$ cat config.mk
export PLATFORM = asap7
export DESIGN_NAME = conv_row_sequencer
export DESIGN_NICKNAME = d
export VERILOG_FILES = /design/src/rtl/conv_row_sequencer_pkg.sv /design/src/rtl/conv_seq_counter.sv /design/src/rtl/conv_row_sequencer.sv
export SDC_FILE = /design/constraint.sdc
export NUM_CORES = 1
export LEC_CHECK = 0
export BUFFER_PORTS_ARGS = -buffer_cell BUFx2_ASAP7_75t_R
export CORE_ASPECT_RATIO = 0.6
export CORE_MARGIN = 1.2
export CORE_UTILIZATION = 45
export CORNER = TC
export DETAILED_ROUTE_END_ITERATION = 8
export HOLD_SLACK_MARGIN = 6.0
export PLACE_DENSITY_LB_ADDON = 0.1
export SYNTH_ARGS = -nofsm -noshare
export SYNTH_HDL_FRONTEND = slang
export SYNTH_HIERARCHICAL = 1
export SYNTH_MINIMUM_KEEP_SIZE = 0
export SYNTH_SLANG_ARGS = --single-unit
$ cat constraint.sdc
# times in ps, capacitances in fF
create_clock -name clk1 -period 360 [get_ports clk1]
set_clock_uncertainty 5 [all_clocks]
set_input_delay 0 -clock clk1 [delete_from_list [all_inputs] [get_ports clk1]]
set_output_delay 0 -clock clk1 [all_outputs]
set_load 1 [all_outputs]
$ cat src/rtl/conv_row_sequencer_pkg.sv
// conv_row_sequencer_pkg: shared state encoding and derived constants for the row sequencer
package conv_row_sequencer_pkg;
  typedef enum logic [2:0] {
    IDLE     = 3'd0,
    CLEAR    = 3'd1,
    LOAD_WGT = 3'd2,
    ROW      = 3'd3,
    DRAIN    = 3'd4,
    DONE     = 3'd5
  } state_t;
  function automatic int out_per_row(input int row_len, input int k);
    return row_len - k + 1;
  endfunction
  localparam int OUT_PER_ROW = out_per_row(9, 3);
endpackage

$ cat src/rtl/conv_seq_counter.sv
// conv_seq_counter: clearable up-counter that wraps to zero after WRAP-1 and flags its terminal value
module conv_seq_counter #(
  parameter int WIDTH = 4,
  parameter int WRAP  = 9
) (
  input  logic             clk1,
  input  logic             rst_n,
  input  logic             clr,
  input  logic             en,
  output logic [WIDTH-1:0] cnt,
  output logic             last
);
  assign last = cnt == WIDTH'(WRAP - 1);
  // count on enable, wrapping at the terminal value so the counter never runs past it
  always_ff @(posedge clk1 or negedge rst_n)
    if (!rst_n) cnt <= '0;
    else if (clr) cnt <= '0;
    else if (en) cnt <= last ? '0 : cnt + 1'b1;
endmodule

$ cat src/rtl/conv_row_sequencer.sv
// conv_row_sequencer: loads the kernel, streams ifm rows and schedules psum FIFO enables for the PE array
module conv_row_sequencer
  import conv_row_sequencer_pkg::*;
#(
  parameter int IFM_WIDTH    = 8,
  parameter int WEIGHT_WIDTH = 8,
  parameter int KERNEL_SIZE  = 3,
  parameter int ROW_LEN      = 9,
  parameter int CNT_WIDTH    = 4
) (
  input  logic                                        clk1,
  input  logic                                        rst_n,
  input  logic                                        start,
  input  logic [WEIGHT_WIDTH*KERNEL_SIZE*KERNEL_SIZE-1:0] wgt_in,
  input  logic                                        wgt_valid,
  output logic                                        wgt_ready,
  input  logic [IFM_WIDTH-1:0]                        ifm_in,
  input  logic                                        ifm_valid,
  output logic                                        ifm_ready,
  input  logic                                        drain_ready,
  output logic [WEIGHT_WIDTH*KERNEL_SIZE*KERNEL_SIZE-1:0] wgt,
  output logic [IFM_WIDTH-1:0]                        ifm,
  output logic                                        set_wgt,
  output logic                                        set_ifm,
  output logic [KERNEL_SIZE-1:0]                      wr_en,
  output logic [KERNEL_SIZE-1:0]                      rd_en,
  output logic                                        rd_clr,
  output logic                                        wr_clr,
  output logic                                        busy,
  output logic                                        done
);
  localparam int OPR = out_per_row(ROW_LEN, KERNEL_SIZE);
  state_t state, state_d;
  logic [CNT_WIDTH-1:0] col, row, d;
  logic col_last, row_last, d_last, cnt_clr, wgt_acc, ifm_acc, drn_acc, row_out, set_wgt_d;
  logic [KERNEL_SIZE-1:0] wr_en_d, rd_en_d;
  conv_seq_counter #(.WIDTH(CNT_WIDTH), .WRAP(ROW_LEN)) u_col (
    .clk1(clk1), .rst_n(rst_n), .clr(cnt_clr), .en(ifm_acc), .cnt(col), .last(col_last)
  );
  conv_seq_counter #(.WIDTH(CNT_WIDTH), .WRAP(KERNEL_SIZE)) u_row (
    .clk1(clk1), .rst_n(rst_n), .clr(cnt_clr), .en(ifm_acc && col_last), .cnt(row), .last(row_last)
  );
  conv_seq_counter #(.WIDTH(CNT_WIDTH), .WRAP(OPR)) u_drain (
    .clk1(clk1), .rst_n(rst_n), .clr(cnt_clr), .en(drn_acc), .cnt(d), .last(d_last)
  );
  // state register
  always_ff @(posedge clk1 or negedge rst_n)
    if (!rst_n) state <= IDLE;
    else state <= state_d;
  // accepts, next-cycle enables and next state; a row writes its FIFO once a full kernel window is in
  always_comb begin
    wgt_acc = state == LOAD_WGT && wgt_valid;
    ifm_acc = state == ROW && ifm_valid;
    drn_acc = state == DRAIN && drain_ready && d < CNT_WIDTH'(OPR);
    row_out = ifm_acc && col >= CNT_WIDTH'(KERNEL_SIZE - 1);
    cnt_clr = state == CLEAR;
    set_wgt_d = wgt_acc || (ifm_acc && col == '0);
    wr_en_d = row_out ? KERNEL_SIZE'(1) << row : '0;
    rd_en_d = row_out && row != '0 ? KERNEL_SIZE'(1) << (row - 1'b1) :
              drn_acc ? KERNEL_SIZE'(1) << (KERNEL_SIZE - 1) : '0;
    state_d = state;
    case (state)
      IDLE:     if (start) state_d = CLEAR;
      CLEAR:    state_d = LOAD_WGT;
      LOAD_WGT: if (wgt_acc) state_d = ROW;
      ROW:      if (ifm_acc && col_last && row_last) state_d = DRAIN;
      DRAIN:    if (drn_acc && d_last) state_d = DONE;
      DONE:     state_d = IDLE;
      default:  state_d = IDLE;
    endcase
  end
  // registered outputs, all derived from the upcoming state and this cycle's accepts
  always_ff @(posedge clk1 or negedge rst_n)
    if (!rst_n) begin
      {busy, done, rd_clr, wr_clr, wgt_ready, ifm_ready, set_wgt, set_ifm} <= '0;
      wr_en <= '0;
      rd_en <= '0;
      wgt <= '0;
      ifm <= '0;
    end else begin
      busy <= state_d != IDLE;
      done <= state_d == DONE;
      rd_clr <= state_d == CLEAR;
      wr_clr <= state_d == CLEAR;
      wgt_ready <= state_d == LOAD_WGT;
      ifm_ready <= state_d == ROW;
      set_wgt <= set_wgt_d;
      set_ifm <= ifm_acc;
      wr_en <= wr_en_d;
      rd_en <= rd_en_d;
      wgt <= wgt_acc ? wgt_in : wgt;
      ifm <= ifm_acc ? ifm_in : ifm;
    end
endmodule

==> flow_metrics.py <==
metrics = {
    "sta": {
        "whs_ps": 6.321,
        "tightest_slew_ps": 137.4,
        "fin_setup_tns_ps": 0,
        "finalSetupViolCount": 0,
        "maxSlewViolCount": 0,
        "timing.fmax_mhz": 3068,
        "rsz0062_at_grt": "no",
        "period_needed_ps": 325.9,
        "hold_violations": 0,
        "maxSlewHeadroom_pct": 57.06,
        "fin_crit_sh_pct": 90.54,
    },
    "synthesis": {
        "syn_area_um2": 72.68,
        "ys_types": 40,
        "yosysSeqAreaShare_pct": 55.29,
        "ys.flop_type": "DFFASRHQNx1",
        "syn_area_per_cell_um2": 0.1454,
        "ys_warn_count": 35,
        "ys_async_sr_fraction_pct": 100.0,
        "synthCells": 500,
        "synth_seq_cells": 106,
    },
    "min_path": {
        "hold_start": "wgt_valid",
        "hold_path_class": "input port to register",
        "hold_depth": 4,
        "whs_endpoint": "set_wgt",
    },
    "cells_and_area": {
        "n_fill_cell": 819,
        "antenna_cells": 0,
        "final_util_pct": 71.83,
        "multi_input_area_um2": 23.63,
        "mostFrequentLayoutCell": "BUFx2",
        "area_growth_pct": 52.82,
        "ff_latch_area_um2": 40.18,
        "drive_above_1_share_pct": 58.92,
        "layout.nets": 1118,
        "final_cell_mix": "436 x BUFx2, 106 x INVx1, 106 x DFFASRHQNx1, 106 x TIEHIx1, 83 x AND2x2",
    },
    "clocking": {
        "htreeDepth": 3,
        "insertion_delay_ps": 66,
        "cts_tree": "built",
        "clock-sinks": 106,
        "cts_buffers": 9,
        "cts_hold_buf": 172,
        "postCtsSetupRepairBufs": 0,
        "root_buffer": "BUFx4",
        "clock_path_buffers": 2,
        "path_clk_slew_ps": 31,
    },
    "route": {
        "dr.pass1.iters": 4,
        "vias": 6531,
        "via_per_inst": 5.900,
        "drt-initial-drc-count": 136,
        "drc": 0,
        "drt.antenna.violating_nets": 0,
        "wirelength_mm": 1.926,
        "wl_per_cell_um": 1.740,
    },
    "placement": {
        "dp_hpwl_mm": 1.232,
        "gp_congestion": 0.5429,
        "port-buffer-count": 179,
    },
    "global_routing": {
        "grt-ovfl-total": 0,
        "first_global_vias": 5884,
        "grt_first_pass_wirelength_mm": 2.896,
        "track_usage_pct": 9.722,
        "grt_max_degree": 57,
    },
    "die": {
        "initial_core_util_pct": 47.01,
        "row_count": 35,
        "io_pins": 180,
        "core_region_area_um2": 154.6,
        "die-area_um2": 230.3,
        "die_y_um": 12.24,
        "fp.dieW_um": 18.81,
    },
    "setup_path": {
        "r2r_start": "state[2]",
        "critPathKind": "register to register",
        "r2r_end": "wgt[7]",
        "rrSetupSlack_ps": 34,
        "path_max_fanout": 27,
        "startpoint_type": "register",
        "cp_cell_sequence": "BUFx3 > AND4x2 > BUFx6f > AND2x2 > BUFx2 > AO21x2",
        "endpoint_kind": "register",
        "worstRegToRegCells": 6,
        "worstPathRequired_ps": 404,
        "arrival_ps": 370,
        "max_stage_delay_ps": 77,
        "crit_slowest_cell": "DFFASRHQNx1",
    },
    "power_and_ir_drop": {
        "max-vdd-ir-drop_mv": 2.135,
        "powerDensity_nw_per_um2": 5063,
        "p_leak_uw": 0.1004,
    },
    "run": {
        "max-cap-violations": 0,
    },
    "run_status": {
        "status": "completed",
    },
}
==> cell usage after synthesis, types with 5 or more instances <==
cell type	number	share of area, %
NOR2x1	6	0.72
AO21x1	67	8.1
OR2x2	6	0.72
BUFx6f	6	1.2
AO21x2	19	2.7
OA21x2	7	0.98
AND3x1	8	0.96
AND2x2	83	10
BUFx4f	8	1.3
BUFx3	8	0.96
OR3x1	5	0.60
INVx2	7	0.56
INVx1	106	6.4
DFFASRHQNx1	106	55
==> worst max-delay path by stage <==
stage / startpoint / to / slack, ps / cells after the start
2_1_floorplan: state[2] / u_row/cnt[3] / 52 / 10
3_3_place_gp: state[0] / u_row/cnt[3] / 52 / 6
3_5_place_dp: state[0] / u_row/cnt[3] / 41 / 6
4_1_cts: state[0] / u_row/cnt[3] / 41 / 6
5_1_grt: state[1] / wgt[7] / 29 / 6
6_report: state[2] / wgt[7] / 34 / 6
==> kinds of logic (layout without fill, tap and decap cells) <==
group | count (synthesis) | in the layout | share of synthesized area (%)
simple gates | 136 | 136 | 17.67
compound gates | 106 | 106 | 14.40
other cells | 4 | 106 | 0.2407
buf+inv | 146 | 581 | 11.96
flops | 106 | 106 | 55.29
xor+xnor | 2 | 2 | 0.4413
==> where the power goes <==
group	internal, µW	leakage, µW	total, µW	switching [µW]
sequential	223	0.0158	240	17.5
combinational	68.1	0.0824	127	58.8
clock	75.6	0.00216	195	119
total	367	0.100	562	196
==> metrics by stage <==
stage	worst slack, ps	total power, µW	area, µm²	instances
final	34.07	562.3	111.1	1107
after global routing	29.44	581.8	111.1	1107
after CTS	40.55	552.2	104.8	1021
after detailed placement	41.39	338.7	90.19	833
after global placement	51.85	337.5	90.19	833
after floorplan	52.19	307.8	77.14	602
==> worst max-delay path, delay by kind of cell, from the launching register on <==
kind            cells  cell delay, ps
flops               1              77
simple gates        2              99
buf+inv             3              92
compound gates      1              16
==> cell type report <==
class | instances | share of cell area, %
Clock buffer | 12 | 1.234
Clock inverter | 4 | 0.5382
Inverter | 120 | 5.133
Multi-Input combinational cell | 244 | 21.28
Sequential cell | 106 | 36.18
Tap cell | 70 | 1.838
Tie cell | 106 | 4.174
Timing Repair Buffer | 445 | 29.63
==> flip-flops by register name, summed over array words and instances (netlist names) <==
signal       count
busy             1
done             1
ifm              8
ifm_ready        1
rd_en            3
set_ifm          1
set_wgt          1
state            3
u_col/cnt        4
u_drain/cnt      4
u_row/cnt        4
wgt             72
wgt_ready        1
wr_clr           1
wr_en            1
==> routing by layer <==
layer / GRT usage, % / wire length (µm) / vias up
M7: 0 / 0 / -
M6: 0 / 0 / 0
M5: 3.077 / 98 / 0
M4: 4.119 / 265 / 117
M3: 18.61 / 897 / 484
M2: 22.14 / 666 / 3443
M1: - / - / 2487
No activity file was read; power rests on OpenSTA's default activity.
